--- src/rtl/matmul_pkg.sv ---
`default_nettype none
// ============================================================================
//  Module      : matmul_pkg
//  Description : Shared types and constants for the 2x2 matrix-multiply
//                front-end sequencer and its core wrapper.
//                  state_t       - sequencer FSM states
//                  NUM_OPERANDS  - operand bytes per full load (A then B)
//                  NUM_RESULTS   - product elements per run (C00..C11)
//                  FIRST_B_SEL   - core sel_in index of B00
//                  DATA_W_DEF / RES_W_DEF - default operand / result widths
//  Revision    : 1.0 - initial release
// ============================================================================
package matmul_pkg;

  localparam int DATA_W_DEF   = 8;
  localparam int RES_W_DEF    = 17;
  localparam int NUM_OPERANDS = 8;
  localparam int NUM_RESULTS  = 4;
  localparam int FIRST_B_SEL  = 4;

  typedef enum logic [2:0] {
    IDLE    = 3'd0,
    LOAD    = 3'd1,
    FLUSH   = 3'd2,
    SETTLE  = 3'd3,
    PRESENT = 3'd4
  } state_t;

endpackage : matmul_pkg
`default_nettype wire

--- src/rtl/matmul_sequencer.sv ---
`default_nettype none
// ============================================================================
//  Module      : matmul_sequencer
//  Description : Front-end control stage for the 2x2 matrix-multiply core.
//                Accepts 8 operand bytes (A00,A01,A10,A11,B00,B01,B10,B11)
//                over valid/ready, writes them into the core through its
//                sel_in/input_val interface, raises execute, walks sel_out
//                through C00..C11 and returns each product as a valid/ready
//                result stream tagged with its element index.
//  Ports       : clk, reset (async, active-low)
//                in_valid/in_data/in_ready      operand byte stream
//                mm_sel_in/mm_input_val/mm_execute/mm_sel_out/mm_result
//                                               core interface
//                out_valid/out_data/out_idx/out_ready  result stream
//                busy (not IDLE), done (pulse after C11 accepted)
//                reuse_a (only with MATMUL_SEQ_REUSE_A_EN)
//  Options     : MATMUL_SEQ_REUSE_A_EN - adds reuse_a; when set on the first
//                handshake only B (4 bytes, sel_in 4..7) is loaded and the
//                core keeps A from the previous run.
//  Revision    : 1.0 - initial release
// ============================================================================
module matmul_sequencer
  import matmul_pkg::*;
#(
  parameter int DATA_W        = DATA_W_DEF,
  parameter int RES_W         = RES_W_DEF,
  parameter int SETTLE_CYCLES = 1
) (
  input  logic              clk,
  input  logic              reset,
`ifdef MATMUL_SEQ_REUSE_A_EN
  input  logic              reuse_a,
`endif
  input  logic              in_valid,
  input  logic [DATA_W-1:0] in_data,
  output logic              in_ready,
  output logic [2:0]        mm_sel_in,
  output logic [DATA_W-1:0] mm_input_val,
  output logic              mm_execute,
  output logic [1:0]        mm_sel_out,
  input  logic [RES_W-1:0]  mm_result,
  output logic              out_valid,
  output logic [RES_W-1:0]  out_data,
  output logic [1:0]        out_idx,
  input  logic              out_ready,
  output logic              busy,
  output logic              done
);

  localparam logic [2:0] c_last_sel  = 3'(NUM_OPERANDS - 1);
  localparam logic [2:0] c_first_b   = 3'(FIRST_B_SEL);
  localparam logic [1:0] c_last_res  = 2'(NUM_RESULTS - 1);
  localparam logic [2:0] c_settle    = 3'(SETTLE_CYCLES);

  state_t     r_state;
  logic [2:0] r_cnt;     // sel_in index of the next operand
  logic [2:0] r_settle;  // cycles left before sampling mm_result

  logic w_in_hs;
  logic w_reuse;

  assign w_in_hs = in_valid & in_ready;

`ifdef MATMUL_SEQ_REUSE_A_EN
  assign w_reuse = reuse_a;
`else
  assign w_reuse = 1'b0;
`endif

  // mm_sel_in / mm_input_val change only on an accepted byte. The core
  // rewrites the selected element every edge while execute is low, so
  // holding the last pair keeps those rewrites harmless.
  always_ff @(posedge clk or negedge reset) begin
    if (!reset) begin
      r_state      <= IDLE;
      r_cnt        <= 3'd0;
      r_settle     <= 3'd0;
      in_ready     <= 1'b1;
      mm_sel_in    <= 3'd0;
      mm_input_val <= '0;
      mm_execute   <= 1'b0;
      mm_sel_out   <= 2'd0;
      out_valid    <= 1'b0;
      out_data     <= '0;
      out_idx      <= 2'd0;
      busy         <= 1'b0;
      done         <= 1'b0;
    end else begin
      done <= 1'b0;
      case (r_state)
        IDLE: begin
          if (w_in_hs) begin
            mm_input_val <= in_data;
            busy         <= 1'b1;
            r_state      <= LOAD;
            if (w_reuse) begin
              mm_sel_in <= c_first_b;
              r_cnt     <= c_first_b + 3'd1;
            end else begin
              mm_sel_in <= 3'd0;
              r_cnt     <= 3'd1;
            end
          end
        end

        LOAD: begin
          if (w_in_hs) begin
            mm_sel_in    <= r_cnt;
            mm_input_val <= in_data;
            r_cnt        <= r_cnt + 3'd1;
            if (r_cnt == c_last_sel) begin
              in_ready <= 1'b0;
              r_state  <= FLUSH;
            end
          end
        end

        // The core writes the last operand on this edge; execute goes high
        // only afterwards.
        FLUSH: begin
          mm_execute <= 1'b1;
          mm_sel_out <= 2'd0;
          r_settle   <= c_settle;
          r_state    <= SETTLE;
        end

        SETTLE: begin
          if (r_settle == 3'd0) begin
            out_data  <= mm_result;
            out_idx   <= mm_sel_out;
            out_valid <= 1'b1;
            r_state   <= PRESENT;
          end else begin
            r_settle <= r_settle - 3'd1;
          end
        end

        PRESENT: begin
          if (out_ready) begin
            out_valid <= 1'b0;
            if (mm_sel_out == c_last_res) begin
              mm_execute <= 1'b0;
              done       <= 1'b1;
              busy       <= 1'b0;
              in_ready   <= 1'b1;
              r_state    <= IDLE;
            end else begin
              mm_sel_out <= mm_sel_out + 2'd1;
              r_settle   <= c_settle;
              r_state    <= SETTLE;
            end
          end
        end

        default: begin
          r_state  <= IDLE;
          in_ready <= 1'b1;
          busy     <= 1'b0;
        end
      endcase
    end
  end

endmodule : matmul_sequencer
`default_nettype wire

--- config.mk ---
export PLATFORM = asap7
export DESIGN_NAME = matmul_sequencer
export DESIGN_NICKNAME = d
export VERILOG_FILES = /design/src/rtl/matmul_pkg.sv /design/src/rtl/matmul_sequencer.sv
export SDC_FILE = /design/constraint.sdc
export NUM_CORES = 1
export LEC_CHECK = 0
export BUFFER_PORTS_ARGS = -buffer_cell BUFx2_ASAP7_75t_R
export CAP_MARGIN = 0
export CELL_PAD_IN_SITES_DETAIL_PLACEMENT = 2
export CELL_PAD_IN_SITES_GLOBAL_PLACEMENT = 2
export CORE_ASPECT_RATIO = 1.75
export CORE_MARGIN = 1
export CORE_UTILIZATION = 32
export CORNER = TC
export CTS_BUF_LIST = BUFx8_ASAP7_75t_R
export DETAILED_ROUTE_END_ITERATION = 10
export GPL_TIMING_DRIVEN = 1
export PLACE_DENSITY_LB_ADDON = 0.1
export SKIP_CTS_REPAIR_TIMING = 1
export SLEW_MARGIN = 20
export SYNTH_ARGS = -nofsm -noshare
export SYNTH_HDL_FRONTEND = slang
export SYNTH_SLANG_ARGS = --single-unit
--- constraint.sdc ---
# times in ps, capacitances in fF
create_clock -name clk -period 240 [get_ports clk]
set_input_delay 24 -clock clk [delete_from_list [all_inputs] [get_ports clk]]
set_output_delay 24 -clock clk [all_outputs]
set_load 2 [all_outputs]
==> results of run 1 <==
[sequential cells by signal, indices dropped and copies added, names as in the netlist]
register / flops
out_valid: 1
out_idx: 2
done: 1
r_cnt: 3
in_ready: 1
mm_execute: 1
out_data: 17
r_state: 3
mm_input_val: 8
mm_sel_out: 2
mm_sel_in: 3
busy: 1
r_settle: 3
[layer usage]
layer / wire length (um) / part of all wire [%]
M7: 0 / 0
M6: 0 / 0
M5: 42 / 5.5
M4: 45 / 5.9
M3: 422 / 56
M2: 246 / 32
[placed cells by master, fill, tap and decap left out, types with 4 or more instances in the layout]
cell type / count
OA21x2: 22
INVx1: 48
NAND2x1: 24
OAI22x1: 5
BUFx6f: 4
BUFx8: 5
NOR2x1: 10
DFFASRHQNx1: 46
AO21x1: 16
TIEHIx1: 46
BUFx2: 92
BUFx3: 17
OR3x1: 5
[stage by stage]
stage / total power, mW / hold WS, ps
after floorplan: 0.850 / -2.67
after global placement: 1.04 / 48.5
after detailed placement: 1.05 / 48.0
after CTS: 1.20 / -6.61
after global routing: 1.25 / 8.70
final: 1.20 / 7.59
[area by class of cell]
cell class                      count  area, sq um  share of cell area, %
Clock buffer                        5        0.875                   1.88
Sequential cell                    46         17.4                   37.5
Tie cell                           46         2.01                   4.32
Multi-Input combinational cell    115         11.9                   25.5
Inverter                           48         2.13                   4.57
Timing Repair Buffer              116         9.20                   19.8
Tap cell                           98         2.86                   6.14
Clock inverter                      3        0.160                  0.345
[path summary, 6_finish.rpt]
check / from / endpoint / slack [ps] / cells after the start
max: r_state[0]$_DFFE_PN0P_ / out_data[6]$_DFFE_PN0P_ / 6 / 5
min in group clk: in_data[7] / mm_input_val[7]$_DFFE_PN0P_ / 13 / 3
max in group asynchronous: reset / out_data[1]$_DFFE_PN0P_ / 148 / 3
min: reset / mm_input_val[6]$_DFFE_PN0P_ / 8 / 2
max reg2reg: r_state[0]$_DFFE_PN0P_ / out_data[6]$_DFFE_PN0P_ / 6 / 5
min reg2reg: mm_execute$_DFFE_PN0P_ / mm_execute$_DFFE_PN0P_ / 57 / 1
[where the power goes]
part | leakage [nW] | total [mW] | switching, mW | internal, mW
Combinational | 22.8 | 0.611 | 0.289 | 0.322
Clock | 1.32 | 0.149 | 0.0747 | 0.0744
Sequential | 7.73 | 0.437 | 0.0780 | 0.359
[worst max-delay path, delay by kind of cell, from the launching register on]
family	cells	cell delay, ps
AO/OA/AOI/OAI	1	23
AND/OR/NAND/NOR	2	67
flip-flops	1	61
buffers and inverters	2	62
[cells by family (layout without fill, tap and decap cells)]
logic type,after synthesis,after routing,synth area share (%)
buffers and inverters,58,172,9.57
AOI/OAI and AO/OA,53,53,18.3
xor gates and xnor gates,1,1,0.494
and+or+nand+nor,61,61,17.7
other,1,46,0.135
DFF,46,46,53.8
==> impl_metrics.py, run 1 <==
metrics = {
    "synthesis": {
        "synth_top_area_share_pct": 53.8,
        "ys_seq_area_share_pct": 53.8,
        "synth_ff_type": "DFFASRHQNx1",
        "synth_area_leaders": "DFFASRHQNx1 (54%), OA21x2 (6.9%), NAND2x1 (6.5%)",
        "yosysTopAreaCell": "DFFASRHQNx1",
        "async_reset_ff_share_pct": 100,
        "avgSynthCellArea_sq_um": 0.147,
        "synth_common_cells": "DFFASRHQNx1 (46), INVx1 (46), NAND2x1 (24), OA21x2 (22), AO21x1 (16)",
        "ys_seq_elements": 46,
        "synth_area_sq_um": 32.4,
        "synthCells": 220,
        "synth-warning-count": 1,
        "ys_types": 32,
    },
    "setup_path": {
        "crit_path_max_fanout": 14,
        "slowest_delay_ps": 61,
        "crit_chain": "BUFx6f -> OR5x1 -> BUFx10 -> NAND2x1 -> OA21x2",
        "start_kind": "flop",
        "endpoint_kind": "flop",
        "cp.required_ps": 272,
        "path_class": "reg2reg",
        "cp.arrival_ps": 266,
        "critPathSlowestCell": "DFFASRHQNx1",
    },
    "finish": {
        "drive_gt1_share_pct": 42.2,
        "fillers": 691,
        "diodes": 0,
        "area_delta_synth_final_pct": 43.5,
        "fin_nets": 407,
        "finalNonFillerCells": 477,
        "final_cell_area_sq_um": 46.5,
        "fin_util_pct": 46.5,
    },
    "global_routing": {
        "grt_first_pass_wirelength_um": 1140,
        "grt_busiest_layer": "M3",
        "gr-usage-m3_pct": 14.3,
        "grt_overflow_total": 0,
        "grtUsageTotal_pct": 6.31,
        "m2_usage_pct": 10.8,
        "use_m4_pct": 2.12,
        "grt_pass1_vias": 2382,
        "grt_max_degree": 29,
    },
    "place": {
        "place_congestion": 0.514,
        "io_buffers": 65,
        "dp_cells": 440,
        "post-place-ws_ps": 4.88,
        "dpl_cell_area_sq_um": 43.2,
        "dp_hpwl_um": 581,
    },
    "clocking": {
        "cts_made_buffers": 5,
        "clk_latency_ps": 49,
        "cts_tree": "done",
        "clk_pin_slew_ps": 17,
        "cts_root_buf": "BUFx8",
        "cts_sinks": 46,
        "cts.htree.levels": 2,
        "clockBufferDepth": 2,
    },
    "floorplan": {
        "initial_core_util_pct": 32.4,
        "die_h_um": 15.3,
        "core_sq_um": 100,
        "rows": 49,
        "io_pins": 66,
        "die-area_sq_um": 147,
        "die_w_um": 9.61,
    },
    "power_and_ir_drop": {
        "p_leak_nw": 31.9,
        "powerDensity_nw_per_um2": 25700,
        "ir_drop_mv": 5.60,
    },
    "route": {
        "ant_nets": 0,
        "drt-total-wl_um": 757,
        "drc_errors": 0,
        "drt-initial-drc-count": 30,
        "wl_per_cell_um": 1.59,
        "viasPerCell": 5.16,
        "drt_pass1_iterations": 2,
        "via_count": 2460,
    },
    "hold_path": {
        "hp-class": "in2async",
    },
    "sta": {
        "tightest_slew_ps": 130,
        "period_minus_slack_ps": 234,
        "layout_setup_ws_ps": 5.57,
        "final_hold_viol_count": 0,
        "fin_skew_ps": 2.61,
        "setup_violations": 0,
        "relSlewSlack_pct": 59.5,
        "rsz0062_at_grt": "false",
        "totalNegativeSetupSlack_ps": 0,
        "min_period_over_period_pct": 97.7,
        "fmax_mhz": 4270,
        "timing_max_transition_violations_final": 0,
    },
    "run_status": {
        "status": "finished, final reports clean",
    },
    "run": {
        "maxCapViolCount": 0,
    },
}
(Power assumes the default switching activity.)
==> inputs of run 2 (changes only) <==
--- a/config.mk
+++ b/config.mk
@@ -17,6 +17,7 @@
 export DETAILED_ROUTE_END_ITERATION = 10
 export GPL_TIMING_DRIVEN = 1
 export PLACE_DENSITY_LB_ADDON = 0.1
+export SETUP_SLACK_MARGIN = 30.0
 export SKIP_CTS_REPAIR_TIMING = 1
 export SLEW_MARGIN = 20
 export SYNTH_ARGS = -nofsm -noshare
==> impl_metrics.py, run 2 (synthesized netlist as in run 1, its figures left out) <==
metrics = {
    "run_status": {
        "status": "finished with violations",
        "violations": "setup timing",
    },
    "sta": {
        "timing_max_transition_violations_final": 0,
        "relSlewSlack_pct": 61.5,
        "fmax_mhz": 4090,
        "fin_skew_ps": 2.28,
        "final_hold_viol_count": 0,
        "setup_violations": 14,
        "min_period_over_period_pct": 102,
        "tightest_slew_ps": 123,
        "period_minus_slack_ps": 245,
        "timing.hold.ws_ps": 8.59,
        "rsz0062_at_grt": "true",
        "layout_setup_ws_ps": -4.62,
    },
    "setup_path": {
        "path_class": "reg2reg",
        "r2r_end": "out_data[9]$_DFFE_PN0P_",
        "crit_start": "r_state[1]$_DFFE_PN0P_",
        "cp.required_ps": 272,
        "reg2reg_from": "r_state[1]$_DFFE_PN0P_",
        "cp.arrival_ps": 276,
        "ff2ff_path_depth": 5,
        "ff2ff_setup_slack_ps": -5,
        "critical_path.endpoint": "out_data[9]$_DFFE_PN0P_",
        "crit_path_max_fanout": 28,
        "start_kind": "flop",
        "endpoint_kind": "flop",
    },
    "power_and_ir_drop": {
        "powerDensity_nw_per_um2": 25800,
        "intPower_uw": 758,
        "seqPwrFrac_pct": 36.5,
        "pwr-share-clk_pct": 12.5,
        "ir_drop_mv": 4.73,
        "swShare_pct": 36.9,
        "power_frac_comb_pct": 50.9,
        "p_sw_uw": 443,
        "p_leak_nw": 31.9,
    },
    "clocking": {
        "clk_latency_ps": 49,
        "cts_sinks": 46,
        "cts_made_buffers": 5,
        "cts.htree.levels": 2,
        "cts_root_buf": "BUFx8",
        "clockBufferDepth": 2,
        "clk_pin_slew_ps": 17,
        "cts_tree": "done",
    },
    "route": {
        "drt-initial-drc-count": 39,
        "drc_errors": 0,
        "via_count": 2461,
        "viasPerCell": 5.17,
        "ant_nets": 0,
        "drt-total-wl_um": 772,
        "wl_per_cell_um": 1.62,
        "drt_pass1_iterations": 3,
    },
    "floorplan": {
        "core_sq_um": 100,
        "initial_core_util_pct": 32.4,
        "io_pins": 66,
        "rows": 49,
        "die_w_um": 9.61,
        "die_h_um": 15.3,
        "die-area_sq_um": 147,
    },
    "finish": {
        "diodes": 0,
        "fillers": 704,
        "regArea_sq_um": 17.4,
        "drive_gt1_share_pct": 42.6,
        "layout_commonest_cell": "BUFx2",
        "largest_registers": "out_data (17), mm_input_val (8)",
        "fin_nets": 407,
        "final_cell_area_sq_um": 46.6,
        "multiInputGateArea_sq_um": 11.9,
        "final_cell_mix": "BUFx2 (92), INVx1 (46), DFFASRHQNx1 (46), TIEHIx1 (46), NAND2x1 (23)",
        "regMostFlops": "out_data",
        "largest_reg_flops": 17,
        "area_delta_synth_final_pct": 43.6,
    },
    "place": {
        "dpl_cell_area_sq_um": 43.1,
        "io_buffers": 65,
        "place_congestion": 0.512,
        "dp_hpwl_um": 564,
        "post-place-ws_ps": -0.592,
    },
    "run": {
        "maxCapViolCount": 0,
    },
    "global_routing": {
        "grt_max_degree": 29,
        "grt_overflow_total": 0,
        "grt_pass1_vias": 2426,
        "grt_first_pass_wirelength_um": 1160,
        "grtUsageTotal_pct": 6.33,
    },
    "hold_path": {
        "hp-class": "in2async",
    },
}
## run 2: critical path: stages (launching register included)
cell	delay [ps]
DFFASRHQNx1	61
BUFx6f	26
OR5x1	56
BUFx10	37
NAND2x1	17
OA21x2	23
## run 2: layer usage
| layer | global-route usage (%) | up-vias | wire length (um) |
|---|---|---|---|
| M7 | 0 | - | 0 |
| M6 | 0 | 0 | 0 |
| M2 | 11.5 | 1364 | 260 |
| M1 | - | 966 | - |
| M5 | 3.38 | 0 | 42 |
| M3 | 14.0 | 88 | 428 |
| M4 | 1.98 | 43 | 41 |
## run 2: final cells by class
cell class,count,share of cell area [%]
Multi-Input combinational cell,115,25.6
Inverter,48,4.60
Tap cell,98,6.13
Clock buffer,5,1.88
Sequential cell,46,37.4
Timing Repair Buffer,116,19.8
Tie cell,46,4.32
Clock inverter,2,0.282
## run 2: power groups by stage
| stage | clock network (mW) | logic (mW) | registers (mW) |
|---|---|---|---|
| after global placement | 0 | 0.591 | 0.442 |
| after detailed placement | 0 | 0.596 | 0.444 |
| after floorplan | 0 | 0.418 | 0.438 |
| after CTS | 0.155 | 0.598 | 0.439 |
| after global routing | 0.161 | 0.646 | 0.446 |
| final | 0.151 | 0.612 | 0.439 |
## run 2: per-stage QoR
stage          TNS (ps)  util, %  cells  power [mW]
2_1_floorplan         0        -    265       0.856
3_3_place_gp          0     43.1    438        1.03
3_5_place_dp     -0.648     43.1    438        1.04
4_1_cts           -37.0     44.1    445        1.19
5_1_grt            -136     46.6    476        1.25
6_report          -31.0     46.6    476        1.20
## run 2: worst min path at each step
stage,from,endpoint,slack [ps],cells after the start
after global routing,reset,mm_sel_in[1]$_DFFE_PN0P_,10,2
after CTS,reset,mm_input_val[0]$_DFFE_PN0P_,-7,1
after global placement,in_data[2],mm_input_val[2]$_DFFE_PN0P_,49,2
after detailed placement,reset,mm_input_val[0]$_DFFE_PN0P_,48,1
after floorplan,reset,in_ready$_DFFE_PN1P_,-3,0
final,reset,mm_input_val[0]$_DFFE_PN0P_,9,2
==> inputs of run 3 (changes only) <==
--- a/config.mk
+++ b/config.mk
@@ -11,12 +11,13 @@
 export CELL_PAD_IN_SITES_GLOBAL_PLACEMENT = 2
 export CORE_ASPECT_RATIO = 1.75
 export CORE_MARGIN = 1
-export CORE_UTILIZATION = 32
+export CORE_UTILIZATION = 39
 export CORNER = TC
 export CTS_BUF_LIST = BUFx8_ASAP7_75t_R
 export DETAILED_ROUTE_END_ITERATION = 10
 export GPL_TIMING_DRIVEN = 1
 export PLACE_DENSITY_LB_ADDON = 0.1
+export RECOVER_POWER = 25
 export SETUP_SLACK_MARGIN = 30.0
 export SKIP_CTS_REPAIR_TIMING = 1
 export SLEW_MARGIN = 20
==> constraint.sdc (replaced) <==
# times in ps, capacitances in fF
create_clock -name clk -period 310 [get_ports clk]
set_input_delay 31 -clock clk [delete_from_list [all_inputs] [get_ports clk]]
set_output_delay 31 -clock clk [all_outputs]
set_load 2 [all_outputs]
==> impl_metrics.py, run 3 (synthesized netlist as in run 1, its figures left out) <==
metrics = {
    "run_status": {
        "status": "finished, final reports clean",
    },
    "clocking": {
        "cts_tree": "done",
        "clk_latency_ps": 48,
        "cts_made_buffers": 5,
        "clockBufferDepth": 2,
        "cts.htree.levels": 2,
        "cts_sinks": 46,
        "cts_root_buf": "BUFx8",
        "clk_pin_slew_ps": 17,
    },
    "route": {
        "ant_nets": 0,
        "via_count": 2259,
        "wl_per_cell_um": 1.65,
        "drt-initial-drc-count": 35,
        "drc_errors": 0,
        "drt_pass1_iterations": 2,
        "drt-total-wl_um": 696,
        "viasPerCell": 5.34,
    },
    "setup_path": {
        "endpoint_kind": "flop",
        "crit_path_max_fanout": 40,
        "ff2ff_path_depth": 4,
        "ff2ff_setup_slack_ps": 47,
        "worstSetupPathDepth": 4,
        "cp.required_ps": 341,
        "start_kind": "flop",
        "critical_path.endpoint": "out_idx[0]$_DFFE_PN0P_",
        "reg2reg_from": "r_state[1]$_DFFE_PN0P_",
        "slowest_delay_ps": 91,
        "r2r_end": "out_idx[0]$_DFFE_PN0P_",
        "cp.arrival_ps": 294,
        "crit_chain": "OR5x1 -> BUFx6f -> NAND2x1 -> OA21x2",
        "path_buf_inv": 1,
        "cp_top_family": "flip-flops",
        "crit_start": "r_state[1]$_DFFE_PN0P_",
        "critPathSlowestCell": "DFFASRHQNx1",
        "path_class": "reg2reg",
    },
    "hold_path": {
        "hp-start": "in_data[0]",
        "hp-class": "in2reg",
    },
    "global_routing": {
        "grt_max_degree": 41,
        "grt_first_pass_wirelength_um": 1130,
        "grt_pass1_vias": 2421,
        "grtUsageTotal_pct": 7.18,
        "grt_overflow_total": 0,
    },
    "place": {
        "place_congestion": 0.523,
        "io_buffers": 65,
        "post-place-ws_ps": 54.4,
        "dp_hpwl_um": 543,
    },
    "power_and_ir_drop": {
        "ir_drop_mv": 3.92,
        "power_uw": 874,
        "p_leak_nw": 26.3,
        "powerDensity_nw_per_um2": 20600,
    },
    "sta": {
        "timing.hold.ws_ps": 2.24,
        "setup_violations": 0,
        "timing_max_transition_violations_final": 0,
        "fmax_mhz": 3800,
        "fin_skew_ps": 2.43,
        "final_hold_viol_count": 0,
        "relSlewSlack_pct": 63.2,
        "min_period_over_period_pct": 84.9,
        "layout_setup_ws_ps": 46.9,
        "period_minus_slack_ps": 263,
        "tightest_slew_ps": 118,
        "totalNegativeSetupSlack_ps": 0,
        "rsz0062_at_grt": "false",
    },
    "finish": {
        "area_delta_synth_final_pct": 30.7,
        "fillers": 591,
        "final_cell_mix": "BUFx2 (67), INVx1 (48), DFFASRHQNx1 (46), TIEHIx1 (46), NAND2x1 (24)",
        "regMostFlops": "out_data",
        "layout_commonest_cell": "BUFx2",
        "multiInputGateArea_sq_um": 11.9,
        "fin_nets": 363,
        "largest_reg_flops": 17,
        "largest_registers": "out_data (17), mm_input_val (8)",
        "drive_gt1_share_pct": 34.3,
        "diodes": 0,
        "regArea_sq_um": 17.4,
    },
    "floorplan": {
        "initial_core_util_pct": 39.8,
        "core_sq_um": 81.5,
        "io_pins": 66,
        "rows": 44,
        "die-area_sq_um": 125,
        "die_h_um": 14.1,
        "die_w_um": 8.89,
    },
    "run": {
        "maxCapViolCount": 0,
    },
}
run 3: layout make-up:
type	count	share of cell area, %
flip-flops and latches	46	41.1
multi-input cells	115	27.9
repair buffers	72	12.7
well taps	88	6.05
inverters	48	5.02
tie cells	46	4.74
clock buffers	5	2.06
clock inverters	3	0.378
run 3: power breakdown:
part	switching (mW)	total [mW]	leakage [nW]	internal [mW]
clock network	0.0572	0.115	1.32	0.0576
registers	0.0773	0.355	7.73	0.278
logic	0.195	0.404	17.2	0.209
total	0.329	0.874	26.3	0.545
run 3: metal layers:
layer | vias to the layer above | track usage, % | wire [um]
M7 | - | 0 | 0
M6 | 0 | 0 | 0
M5 | 0 | 3.31 | 39
M4 | 41 | 1.90 | 32
M3 | 87 | 16.2 | 384
M2 | 1252 | 13.3 | 239
M1 | 879 | - | -
run 3: worst min-delay path by stage:
stage	end	slack, ps	cells past startpoint
6_report	mm_input_val[0]$_DFFE_PN0P_	2	2
5_1_grt	mm_input_val[0]$_DFFE_PN0P_	0.8	2
4_1_cts	out_data[9]$_DFFE_PN0P_	-2	1
3_5_place_dp	out_data[9]$_DFFE_PN0P_	53	1
3_3_place_gp	out_data[9]$_DFFE_PN0P_	52	1
2_1_floorplan	in_ready$_DFFE_PN1P_	4	0
run 3: through the flow:
stage / area (sq um) / cells / util (%)
floorplan: 34.4 / 265 / -
global placement: 41.4 / 414 / 50.8
detailed placement: 41.4 / 414 / 50.8
CTS: 42.4 / 422 / 52.1
global route: 42.4 / 423 / 52.1
finish: 42.4 / 423 / 52.1
